==> config.mk <==
export PLATFORM = ihp-sg13g2
export DESIGN_NAME = add8_err_monitor
export DESIGN_NICKNAME = d
export VERILOG_FILES = /design/src/rtl/add8_mon_pkg.sv /design/src/rtl/add8_err_calc.sv /design/src/rtl/add8_err_monitor.sv
export SDC_FILE = /design/constraint.sdc
export NUM_CORES = 1
export LEC_CHECK = 0
export BUFFER_PORTS_ARGS = -buffer_cell sg13g2_buf_2
export CAP_MARGIN = 10
export CORE_AREA = 25 25 187 190
export DETAILED_ROUTE_END_ITERATION = 10
export DIE_AREA = 0 0 212 215
export GPL_ROUTABILITY_DRIVEN = 1
export HOLD_SLACK_MARGIN = 0.1
export PLACE_DENSITY = 0.69
export SYNTH_ARGS = -nofsm -noshare
export SYNTH_HDL_FRONTEND = slang
export SYNTH_HIERARCHICAL = 1
export SYNTH_SLANG_ARGS = --single-unit
==> constraint.sdc <==
create_clock -name clk -period 2.43 [get_ports clk]
set_clock_uncertainty 0.15 [all_clocks]
set_input_delay 0.3645 -clock clk [delete_from_list [all_inputs] [get_ports clk]]
set_output_delay 0.3645 -clock clk [all_outputs]
set_load 0.005 [all_outputs]
==> src/rtl/add8_mon_pkg.sv <==
// Shared types and widths for the add8 error-characterisation monitors.
package add8_mon_pkg;

  localparam int OPW  = 8;   // operand width
  localparam int SUMW = 9;   // exact sum / approximate result width
  localparam int ERRW = 10;  // signed difference width

  typedef enum logic [1:0] {
    IDLE,
    RUN,
    DRAIN,
    DONE
  } state_t;

  // S1 payload: absolute error and its nonzero flag
  typedef struct packed {
    logic [SUMW-1:0] e;
    logic            nz;
  } err_t;

endpackage

==> src/rtl/add8_err_calc.sv <==
// Combinational exact-sum / absolute-error datapath for one add8 sample.
module add8_err_calc
  import add8_mon_pkg::*;
(
  input  logic [OPW-1:0]  a,
  input  logic [OPW-1:0]  b,
  input  logic [SUMW-1:0] o,
  output logic [SUMW-1:0] e,
  output logic            nz
);

  logic [SUMW-1:0]        exact;
  logic signed [ERRW-1:0] d;

  assign exact = SUMW'(a) + SUMW'(b);
  // o is unsigned 9-bit, so |d| reaches 511 and still fits SUMW
  assign d     = $signed({1'b0, exact}) - $signed({1'b0, o});
  assign e     = d[ERRW-1] ? SUMW'(-d) : SUMW'(d);
  assign nz    = |e;

endmodule

==> src/rtl/add8_err_monitor.sv <==
// Streaming error-statistics monitor (SAE / WCE / error count) for add8 adders.
module add8_err_monitor
  import add8_mon_pkg::*;
#(
  parameter int CNT_W = 16,
  parameter int ACC_W = 26
) (
  input  logic             clk,
  input  logic             rst_n,
  input  logic             start,
  input  logic [CNT_W-1:0] n_samples,
  input  logic             in_valid,
  output logic             in_ready,
  input  logic [OPW-1:0]   in_a,
  input  logic [OPW-1:0]   in_b,
  input  logic [SUMW-1:0]  in_o,
  output logic             busy,
  output logic             done,
  output logic [ACC_W-1:0] sae,
  output logic [SUMW-1:0]  wce,
  output logic [CNT_W-1:0] err_cnt,
  output logic             sat
);

  localparam int STAGES = 1;
  localparam int SW     = ACC_W + 1;

  state_t           state, state_nx;
  logic [CNT_W-1:0] remaining;
  logic             start_ok, xfer;
  logic [STAGES:1]  vld_q;
  logic [STAGES:0]  vld_pipe;
  err_t             s1_d, s1_q;
  logic [SW-1:0]    sae_sum;

  assign start_ok = start && (state == IDLE || state == DONE);
  assign in_ready = (state == RUN) && (remaining != '0);
  assign xfer     = in_valid && in_ready;
  assign vld_pipe = {vld_q, xfer};
  assign busy     = (state == RUN) || (state == DRAIN);
  assign done     = (state == DONE);

  add8_err_calc u_calc (
    .a  (in_a),
    .b  (in_b),
    .o  (in_o),
    .e  (s1_d.e),
    .nz (s1_d.nz)
  );

  always_ff @(posedge clk or negedge rst_n) begin
    if (!rst_n) state <= IDLE;
    else        state <= state_nx;
  end

  // A zero-length run skips RUN entirely and reports empty statistics.
  always_comb begin
    state_nx = state;
    case (state)
      IDLE, DONE: if (start) state_nx = (n_samples == '0) ? DONE : RUN;
      RUN:        if (xfer && remaining == CNT_W'(1)) state_nx = DRAIN;
      DRAIN:      if (vld_pipe == '0) state_nx = DONE;
      default:    state_nx = IDLE;
    endcase
  end

  always_ff @(posedge clk or negedge rst_n) begin
    if (!rst_n)        remaining <= '0;
    else if (start_ok) remaining <= n_samples;
    else if (xfer)     remaining <= remaining - CNT_W'(1);
  end

  // S1: capture per-sample error on transfer
  always_ff @(posedge clk or negedge rst_n) begin
    if (!rst_n) begin
      vld_q <= '0;
      s1_q  <= '0;
    end else begin
      vld_q[1] <= xfer;
      if (xfer) s1_q <= s1_d;
    end
  end

  // One extra bit of headroom exposes the carry used for clamping.
  assign sae_sum = {1'b0, sae} + SW'(s1_q.e);

  // S2: accumulate statistics
  always_ff @(posedge clk or negedge rst_n) begin
    if (!rst_n) begin
      sae     <= '0;
      wce     <= '0;
      err_cnt <= '0;
      sat     <= 1'b0;
    end else if (start_ok) begin
      sae     <= '0;
      wce     <= '0;
      err_cnt <= '0;
      sat     <= 1'b0;
    end else if (vld_pipe[1]) begin
      if (sae_sum[ACC_W]) begin
        sae <= '1;
        sat <= 1'b1;
      end else begin
        sae <= sae_sum[ACC_W-1:0];
      end
      if (s1_q.e > wce) wce <= s1_q.e;
      err_cnt <= err_cnt + CNT_W'(s1_q.nz);
    end
  end

endmodule

# Word-level counts from Yosys, hierarchy flattened
# Index checks and enable logic that the tools add are counted.
dict set report word_totals {
  regBits 81
  inputBits 45
  elab_cells 61
}
dict set report op_classes {
  n_addsub 6
  n_lt_le_gt_ge 1
  n_eq_ne 7
  n_mux 19
  reduce_logical 19
}
# op n
set ops {}
lappend ops {{2-to-1 mux 26 bit} 3}
lappend ops {{2-to-1 mux 16 bit} 4}
lappend ops {{2-to-1 mux 9 bit} 4}
lappend ops {{adder 26 x 9 -> 27 bit} 1}
lappend ops {{adder 16 x 1 -> 16 bit} 1}
lappend ops {{equality test 16 x 1 -> 1 bit, second input constant} 1}
lappend ops {{logical NOT 16 bit} 1}
lappend ops {{nonzero test 16 bit} 1}
lappend ops {{subtractor 16 x 1 -> 16 bit, second input constant} 1}
lappend ops {{subtractor 9 x 9 -> 10 bit} 1}
lappend ops {{adder 8 x 8 -> 9 bit} 1}
lappend ops {{greater-than comparator 9 bit} 1}
lappend ops {{negator 9 bit} 1}
lappend ops {{OR reduction 9 bit} 1}
lappend ops {{2-to-1 mux 2 bit} 4}
lappend ops {{nonzero test 2 bit} 4}
lappend ops {{one-hot mux 2 bit (3 select lines)} 1}
lappend ops {{equality test 2 bit, second input constant} 2}
lappend ops {{logical AND 1 bit} 4}
lappend ops {{logical NOT 2 bit} 2}
lappend ops {{inequality test 2 x 1 -> 1 bit, second input constant} 2}
lappend ops {{AND reduction 2 bit} 2}
lappend ops {{2-to-1 mux 1 bit} 3}
lappend ops {{AND reduction 3 bit} 1}
lappend ops {{other kinds (4)} 5}

# Depth between registers and ports, before layout
# Gate-level depths: netlist of run 1.
dict set report depth {
  ltp_word 6
  ltp_mapped 14
  mapped_depth_nobuf 12
}

# Modules after synthesis
# Netlist of run 1, hierarchy kept.
# module instances cells_each area_per_inst_um2 seq_area_each_um2
set modules_own_cells {}
lappend modules_own_cells {add8_err_monitor 1 510 8199.1 3968.1}
lappend modules_own_cells {add8_err_calc 1 204 2097.3 0.0}

# Worst setup path before layout of run 1
# Ideal clock, no wire load.
dict set report synth_timing {
  path_type {input -> register}
  from {input port in_a[1]}
  to {register s1_q[9] in the netlist's numbering}
  t_arrival_ns 2.081
  path_slack_ns 0.081
  path_stages 13
  cell_sequence {xnor2_1 xnor2_1 o21ai_1 buf_4 a221oi_1 a21o_1 buf_8 a221oi_1 a221oi_1 nand4_1 mux2_1 a221oi_1 mux2_1}
}
# element line_no
set synth_lines {}
lappend synth_lines {{from (decl)} add8_err_monitor.sv:14} ;# input logic [OPW-1:0] in_a,
lappend synth_lines {{to (signal assigned)} add8_err_monitor.sv:77} ;# s1_q <= '0;
lappend synth_lines {{to (signal assigned)} add8_err_monitor.sv:80} ;# if (xfer) s1_q <= s1_d;
lappend synth_lines {{to (decl)} add8_err_monitor.sv:33} ;# err_t s1_d, s1_q;

==> flow_metrics.tcl, run 1 <==
set metrics [dict create \
    drv_slew 0 \
    ys_seq_area_share_pct 38.54 \
    min_from "n_samples[1]" \
    antenna_found_initial 0 \
    routedWlPerCell_um 23.77 \
    holdPathEnd "remaining[1]" \
    critical-path-slowest-cell "a221oi_1" \
    dr_total_vias 5251 \
    grt.overflow.total 0 \
    r2r_start "s1_q[5]" \
    hp-class "in -> reg" \
    vdd_ir_drop_max_v 0.006748 \
    die_x_um 212 \
    taps 0 \
    viasPerCell 5.913 \
    route.metal3.wl_mm 9.592 \
    grt_pass1_vias 5285 \
    worstRegToRegCells 10 \
    dieArea_sq_mm 0.04558 \
    hpwl_mm 17.13 \
    status "finished, violations left" \
    port_buffers 99 \
    fp.coreArea_sq_mm 0.02621 \
    hold_depth 2 \
    synth_fp_nets 759 \
    finalPower_mw 6.547 \
    wl_mm 21.11 \
    final_net_count 920 \
    maxClockFrequency_mhz 462.0 \
    path_cells "buf_2, xnor2_1, xnor2_1, o21ai_1, a221oi_1, a21o_1, buf_1, nand3_1, a21o_1, buf_1, a221oi_1, nor3_1, a21oi_1, mux2_1" \
    worstSetupPathType "in -> reg" \
    root_buffer "buf_8" \
    layout.cells.non_filler 888 \
    drt_pass1_iterations 4 \
    cellPowerDensity_mw_per_mm2 528.1 \
    fin_util_pct 47.29 \
    drive_above_1_share_pct 13.63 \
    drc 0 \
    cts_made_buffers 17 \
    cts_resized 0 \
    synth_area_sq_mm 0.01030 \
    metal2Wirelength_mm 11.17 \
    startpoint_type "primary input" \
    grt_max_degree 17 \
    regToRegEndpoint "sae[5]" \
    cp-end-kind "register" \
    rsz0062_at_grt "no" \
    ios 100 \
    finalSetupViolations 0 \
    cts_tree "built" \
    gp_congestion 0.5376 \
    area_growth_pct 20.41 \
    initial_utilization_pct 39.28 \
    grt_pass1_wl_mm 32.78 \
    drv_fanout 1 \
    routed.top_layer "Metal4" \
    ys_types 31 \
    total_leakage_power_nw 933.0 \
    crit_fanout 5 \
    fill_cells 1582 \
    cpPeakStageDelay_ns 0.22 \
    critical_path_arrival_ns 2.19 \
    clock_path_buffers 2 \
    violations "fanout limit" \
    clk_latency_ns 0.30 \
    netlist_instances 714 \
    finalCritPeriodShare_pct 89.07 \
    ys_ff_latch 81 \
    diodes 0 \
    final.min_clock_period_ns 2.164 \
    synth_area_per_cell_sq_um 14.42 \
    fp.dieH_um 215 \
    grt_usage_pct 6.177 \
    worst_pin_slew_ns 0.3345 \
    wl_metal4_um 341 \
    rows 43 \
    max_slew_margin_pct 86.66 \
    clock-sinks 81 \
    ant_nets 0 \
    reg2reg_slack_ns 0.37 \
    clkTransAtPathRegs_ns 0.03 \
    drv_cap 0 \
    htree_levels 4 \
    dp_cells 841 \
    required_ns 2.46 \
    hold_viol_final 0 \
    dr.first_iter.drc_count 295 \
    yosysWarnings 4 \
]
-- stage by stage --
stage / worst slack, ns / hold WS (ns) / TNS [ns] / area [sq um]
after floorplan: 0.08053 / 0.1304 / 0 / 10300
after global placement: 0.05496 / 0.1405 / 0 / 11320
after detailed placement: -0.01450 / 0.1473 / -0.01450 / 11320
after CTS: 0.2910 / 0.1061 / 0 / 12400
after global routing: 0.09311 / 0.1022 / 0 / 12400
final: 0.2656 / 0.1175 / 0 / 12400
-- per-layer routing --
metal | vias to the layer above | track usage, %
Metal1 | 2868 | -
Metal3 | 82 | 10.23
Metal4 | 0 | 0
Metal5 | - | 0
Metal2 | 2301 | 15.01
-- sequential cells by signal, indices dropped and copies added, names as in the netlist --
name / count
remaining: 16
state: 2
sae: 26
sat: 1
vld_q: 1
s1_q: 10
err_cnt: 16
wce: 9
-- synthesized netlist by cell type --
cell type,number,area share (%)
nor3_1,18,1.6
o21ai_1,86,7.6
nor4_2,1,0.21
nand3b_1,3,0.37
nand2_1,78,5.5
nor2_1,54,3.8
a221oi_1,17,2.4
nor4_1,12,1.3
dfrbpq_1,81,39
nand3_1,30,2.6
and4_1,7,0.99
a22oi_1,7,0.74
buf_1,27,1.9
nor3_2,1,0.16
or2_1,10,0.88
nand2b_1,14,1.2
and2_1,20,1.8
mux2_1,14,2.5
buf_8,3,0.69
inv_1,35,1.9
nor2b_1,7,0.62
or4_1,4,0.56
buf_4,2,0.28
nand4_1,15,1.6
xnor2_1,56,7.9
or3_1,8,0.99
buf_2,10,0.88
a21o_1,18,2.2
and3_1,5,0.62
xor2_1,29,4.1
a21oi_1,42,3.7
-- worst max path at each step --
stage,startpoint,endpoint,depth (start not counted)
after global placement,in_a[1],s1_q[2],14
final,in_a[1],s1_q[2],14
after detailed placement,in_a[1],s1_q[2],14
after CTS,in_a[1],s1_q[2],14
after floorplan,in_a[1],s1_q[9],13
after global routing,in_a[1],s1_q[2],14
-- worst max-delay path, delay by kind of cell --
family | cells | cell delay (ns)
buffers and inverters | 3 | 0.31
AND/OR/NAND/NOR | 2 | 0.20
AO/OA/AOI/OAI | 6 | 0.94
multiplexers | 1 | 0.10
XOR/XNOR | 2 | 0.28
-- power breakdown --
| part | internal [mW] | switching [mW] | total, mW |
|---|---|---|---|
| clock | 1.00 | 0.449 | 1.45 |
| sequential | 2.64 | 0.401 | 3.04 |
| combinational | 1.02 | 1.04 | 2.05 |
-- layout make-up --
type,instances,area [sq um],area share (%)
inverter,35,190.5,1.537
timing repair buffer,184,1657,13.36
clock inverter,15,81.65,0.6586
multi-input combinational,556,5752,46.39
clock buffer,17,749.3,6.044
sequential,81,3968,32.01
-- cell usage in the layout (no fill, tap or decap), types with 15 or more instances in the layout --
cell type	n
o21ai_1	86
and2_1	20
a21oi_1	42
xnor2_1	56
buf_1	67
nor3_1	18
dfrbpq_1	81
nand2_1	78
inv_1	50
a221oi_1	17
a21o_1	18
buf_2	102
nand4_1	15
xor2_1	29
nor2_1	54
dlygate4sd3_1	15
buf_16	16
nand3_1	30
-- logic make-up (layout without fill, tap and decap cells) --
group | after synthesis | count (layout) | synth area share, %
compound gates | 170 | 170 | 16.63
buf+inv | 77 | 251 | 5.604
simple gates | 287 | 287 | 24.78
mux | 14 | 14 | 2.467
xor+xnor | 85 | 85 | 11.98
flops | 81 | 81 | 38.54
-- what timing repair did --
action	CTS	global route
hold buffers	15	0
setup buffers	0	0
hold endpoints to repair	15	0
(Power assumes the default switching activity.)
==> run 2, diff against run 1 <==
Settings changed: MAX_ROUTING_LAYER from default to Metal4.
==> run 2 against run 1 <==
  * Flip-flop and latch count is the same
  * Clock power barely moved
  * Highest routed layer unchanged
  * The run still ends with fanout limit unresolved
  * Die area unchanged
  * Critical endpoint unchanged
==> flow_metrics.tcl, run 2 (synthesis results as in run 1) <==
set metrics [dict create \
    status "finished, violations left" \
    violations "fanout limit" \
    max_slew_margin_pct 86.60 \
    rsz0062_at_grt "no" \
    ant_nets 0 \
    grt_use_metal4_pct 0 \
    vdd_ir_drop_max_v 0.006751 \
    maxClockFrequency_mhz 462.5 \
    gp_congestion 0.6677 \
    dp_cells 841 \
    wl_mm 21.14 \
    clock-sinks 81 \
    finalSetupViolations 0 \
    use_metal2_pct 14.89 \
    ios 100 \
    holdPathEnd "remaining[1]" \
    final_area_sq_mm 0.01240 \
    largest_register_ffs 26 \
    reg2reg_slack_ns 0.37 \
    required_ns 2.46 \
    min_from "n_samples[1]" \
    layout.cells.non_filler 888 \
    finalPower_mw 6.548 \
    initial_utilization_pct 39.28 \
    antenna_found_initial 0 \
    rows 43 \
    routedWlPerCell_um 23.81 \
    taps 0 \
    dieArea_sq_mm 0.04558 \
    r2r_start "s1_q[5]" \
    startpoint_type "primary input" \
    clock_path_buffers 2 \
    cts_resized 0 \
    hold_slack_ns 0.1171 \
    regToRegEndpoint "sae[5]" \
    final_cell_mix "buf_2, o21ai_1, dfrbpq_1, nand2_1, buf_1" \
    htree_levels 4 \
    die_x_um 212 \
    grt_pass1_wl_mm 32.80 \
    critical_path_arrival_ns 2.19 \
    root_buffer "buf_8" \
    path_cells "buf_2, xnor2_1, xnor2_1, o21ai_1, a221oi_1, a21o_1, buf_1, nand3_1, a21o_1, buf_1, a221oi_1, nor3_1, a21oi_1, mux2_1" \
    grt_max_degree 17 \
    critical-path-slowest-cell "a221oi_1" \
    final.min_clock_period_ns 2.162 \
    worst_pin_slew_ns 0.3360 \
    drv_slew 0 \
    cellPowerDensity_mw_per_mm2 528.2 \
    grt_usage_pct 8.557 \
    pre_cts_slack_ns -0.01450 \
    largestRegisters "sae x26, err_cnt x16, remaining x16" \
    hold_viol_final 0 \
    cts_made_buffers 17 \
    hpwl_mm 17.13 \
    cp-end-kind "register" \
    hold_depth 2 \
    drive_above_1_share_pct 13.63 \
    cpPeakStageDelay_ns 0.22 \
    port_buffers 99 \
    finalCritPeriodShare_pct 88.97 \
    drc 0 \
    dr_total_vias 5242 \
    worstRegToRegCells 10 \
    top_register "sae" \
    drv_cap 0 \
    fp.dieH_um 215 \
    fp.coreArea_sq_mm 0.02621 \
    viasPerCell 5.903 \
    crit_buf_inv 3 \
    clkTransAtPathRegs_ns 0.03 \
    cp_top_family "compound AO/OA/AOI/OAI gates" \
    metal3_usage_pct 10.26 \
    area_growth_pct 20.41 \
    placed_cell_area_sq_mm 0.01132 \
    drt_pass1_iterations 4 \
    cp_num_cells 14 \
    drv_fanout 1 \
    diodes 0 \
    final_net_count 920 \
    crit_fanout 5 \
    final_common_cell "buf_2" \
    grt.overflow.total 0 \
    grt_pass1_vias 5325 \
    total_leakage_power_nw 933.0 \
    worstSetupPathType "in -> reg" \
    fin_ws_ns 0.2680 \
    postCtsSetupBuffers 0 \
    cts_tree "built" \
    dr.first_iter.drc_count 227 \
    cts_hold_buf 15 \
    busiest_layer "Metal2" \
    hp-class "in -> reg" \
    clk_latency_ns 0.30 \
]
==> run 2: final cells by class <==
type | instances | area, sq um
clock buffer | 17 | 749.3
clock inverter | 15 | 81.65
fill | 1582 | 13820
inverter | 35 | 190.5
multi-input combinational | 556 | 5752
sequential | 81 | 3968
timing repair buffer | 184 | 1657
==> run 2: worst max path at each step <==
| stage | start | endpoint | slack (ns) |
|---|---|---|---|
| after detailed placement | in_a[1] | s1_q[2] | -0.01 |
| after global routing | in_a[1] | s1_q[9] | 0.08 |
| after global placement | in_a[1] | s1_q[2] | 0.05 |
| after floorplan | in_a[1] | s1_q[9] | 0.08 |
| final | in_a[1] | s1_q[2] | 0.27 |
| after CTS | in_a[1] | s1_q[2] | 0.29 |
==> run 2: worst register-to-register path: cells and delay by family (launching register included) <==
| family | cells | stage delay, ns |
|---|---|---|
| flip-flops | 1 | 0.27 |
| AO/OA/AOI/OAI | 5 | 0.56 |
| AND/OR/NAND/NOR | 3 | 0.64 |
| buffers and inverters | 2 | 0.32 |
==> run 2: power by group <==
part | total, mW | internal (mW) | switching (mW)
registers | 3.04 | 2.64 | 0.403
logic | 2.05 | 1.02 | 1.03
clock network | 1.45 | 1.00 | 0.450
total | 6.55 | 4.66 | 1.89
==> run 2: stage by stage <==
stage	util [%]	TNS (ns)
after global placement	43.19	0
final	47.29	0
after floorplan	-	0
after CTS	47.29	0
after global routing	47.29	0
after detailed placement	43.19	-0.01450
==> run 2: layer usage <==
layer | vias up | routed length, um
Metal5 | - | 0
Metal4 | 0 | 473
Metal3 | 84 | 9582
Metal2 | 2292 | 11090
Metal1 | 2866 | -
==> run 3, diff against run 2 <==
Settings changed: CORE_AREA 25 25 187 190 to 18 18 180 183, CTS_CLUSTER_SIZE from default to 5, DIE_AREA 0 0 212 215 to 0 0 198 201.
==> run 3 against run 2 <==
  * The run still ends with fanout limit unresolved
  * First-iteration DRC count up 21%
  * Setup slack got worse by 0.027 ns
  * Clock power is essentially flat
  * Via count grew 0.27%
  * Total power is 0.26% lower
  * Highest routed layer unchanged
==> flow_metrics.tcl, run 3 (synthesis results as in run 1) <==
set metrics [dict create \
    drv_fanout 1 \
    rsz0062_at_grt "no" \
    hold_depth 3 \
    cp_num_cells 14 \
    dieArea_sq_mm 0.03980 \
    fill_cells 1569 \
    ios 100 \
    drc 0 \
    path_cells "buf_2, xnor2_1, xnor2_1, o21ai_1, buf_2, a21oi_1, a21o_1, a221oi_1, a21o_1, buf_1, a21oi_1, or4_1, a21oi_1, mux2_1" \
    cts_resized 0 \
    diodes 0 \
    startpoint_type "primary input" \
    cellPowerDensity_mw_per_mm2 529.0 \
    cpPeakStageDelay_ns 0.20 \
    maxClockFrequency_mhz 456.8 \
    drt_pass1_iterations 4 \
    dr.first_iter.drc_count 275 \
    viasPerCell 5.966 \
    critical_path_arrival_ns 2.22 \
    drv_cap 0 \
    cts_tree "built" \
    grt_pass1_vias 5224 \
    violations "fanout limit" \
    hpwl_mm 16.31 \
    cp-end-kind "register" \
    cpMostUsedCell "a21oi_1" \
    final_net_count 913 \
    final.min_clock_period_ns 2.189 \
    placed_cell_area_sq_mm 0.01127 \
    wl_mm 20.34 \
    worstRegToRegCells 9 \
    crit_fanout 5 \
    critical-path-slowest-cell "a221oi_1" \
    final_cell_mix "buf_2, o21ai_1, dfrbpq_1, nand2_1, buf_1" \
    grt_max_degree 17 \
    regToRegEndpoint "sae[2]" \
    die_x_um 198 \
    port_buffers 99 \
    fp.dieH_um 201 \
    cts_made_buffers 17 \
    largest_register_ffs 26 \
    largestRegisters "sae x26, err_cnt x16, remaining x16" \
    grt_pass1_wl_mm 32.26 \
    required_ns 2.46 \
    finalCritPeriodShare_pct 90.10 \
    worst_pin_slew_ns 0.4140 \
    vdd_ir_drop_max_v 0.03198 \
    max_slew_margin_pct 83.49 \
    grt_usage_pct 9.595 \
    clkTransAtPathRegs_ns 0.03 \
    hp-class "in -> reg" \
    gp_congestion 0.6652 \
    ant_nets 0 \
    worstSetupPathType "in -> reg" \
    final_area_sq_mm 0.01235 \
    min_from "n_samples[12]" \
    fin_ws_ns 0.2407 \
    clock_path_buffers 2 \
    top_register "sae" \
    cp_top_family "compound AO/OA/AOI/OAI gates" \
    drv_slew 0 \
    area_growth_pct 19.89 \
    reg2reg_slack_ns 0.27 \
    finalSetupViolations 0 \
    grt.overflow.total 0 \
    total_leakage_power_nw 943.7 \
    holdPathEnd "remaining[12]" \
    clock-sinks 81 \
    pre_cts_slack_ns -0.05401 \
    htree_levels 4 \
    clk_latency_ns 0.30 \
    root_buffer "buf_8" \
    antenna_found_initial 0 \
    initial_utilization_pct 39.16 \
    final_common_cell "buf_2" \
    crit_buf_inv 3 \
    dr_total_vias 5256 \
    taps 0 \
    hold_viol_final 0 \
    rows 43 \
    r2r_start "s1_q[1]" \
    fp.coreArea_sq_mm 0.02629 \
    routedWlPerCell_um 23.09 \
    drive_above_1_share_pct 13.62 \
    status "finished, violations left" \
    fin_tns_setup_ns 0 \
]
-- run 3: worst register-to-register path, stage by stage, from the launching register on --
cell      delay (ns)
dfrbpq_1        0.24
a21o_1          0.15
a21o_1          0.14
a221oi_1        0.33
nor4_1          0.11
a221oi_1        0.30
nor3_2          0.18
nand4_1         0.14
buf_1           0.22
o21ai_1         0.08
-- run 3: worst max path at each step --
| stage | slack [ns] | startpoint | end |
|---|---|---|---|
| 2_1_floorplan | 0.08 | in_a[1] | s1_q[9] |
| 3_3_place_gp | 0.06 | in_a[1] | s1_q[2] |
| 3_5_place_dp | -0.05 | in_a[1] | s1_q[2] |
| 4_1_cts | 0.26 | in_a[1] | s1_q[2] |
| 5_1_grt | 0.07 | in_a[1] | s1_q[2] |
| 6_report | 0.24 | in_a[1] | s1_q[2] |
-- run 3: power breakdown --
part	internal [mW]	switching [mW]
sequential	2.64	0.403
combinational	1.01	1.02
clock	1.00	0.458
-- run 3: timing repair --
action / in CTS / in global routing
hold buffers: 14 / 1
hold endpoints to repair: 14 / 1
setup buffers: 0 / 0
-- run 3: layout make-up --
cell class / instances / area [sq um] / share of cell area [%]
Sequential cell: 81 / 3968 / 32.14
Inverter: 35 / 190.5 / 1.543
Timing Repair Buffer: 177 / 1604 / 12.99
Clock buffer: 17 / 749.3 / 6.070
Clock inverter: 15 / 81.65 / 0.6614
Multi-Input combinational cell: 556 / 5752 / 46.59
-- run 3: metal layers --
| layer | part of all wire [%] | up-vias | GRT usage (%) | wire length, um |
|---|---|---|---|---|
| Metal5 | 0 | - | - | 0 |
| Metal4 | 1.7 | 0 | 0.03401 | 338 |
| Metal3 | 45 | 72 | 11.28 | 9226 |
| Metal2 | 53 | 2324 | 16.95 | 10780 |
| Metal1 | - | 2860 | - | - |
-- run 3: metrics by stage --
step           power (mW)  hold WS (ns)  util, %  instances
2_1_floorplan       4.356        0.1304        -        714
3_3_place_gp        5.044        0.1441    42.86        834
3_5_place_dp        5.076        0.1442    42.86        834
4_1_cts             6.577        0.1014    46.89        880
5_1_grt             6.928        0.1010    46.95        881
6_report            6.531        0.1182    46.95        881
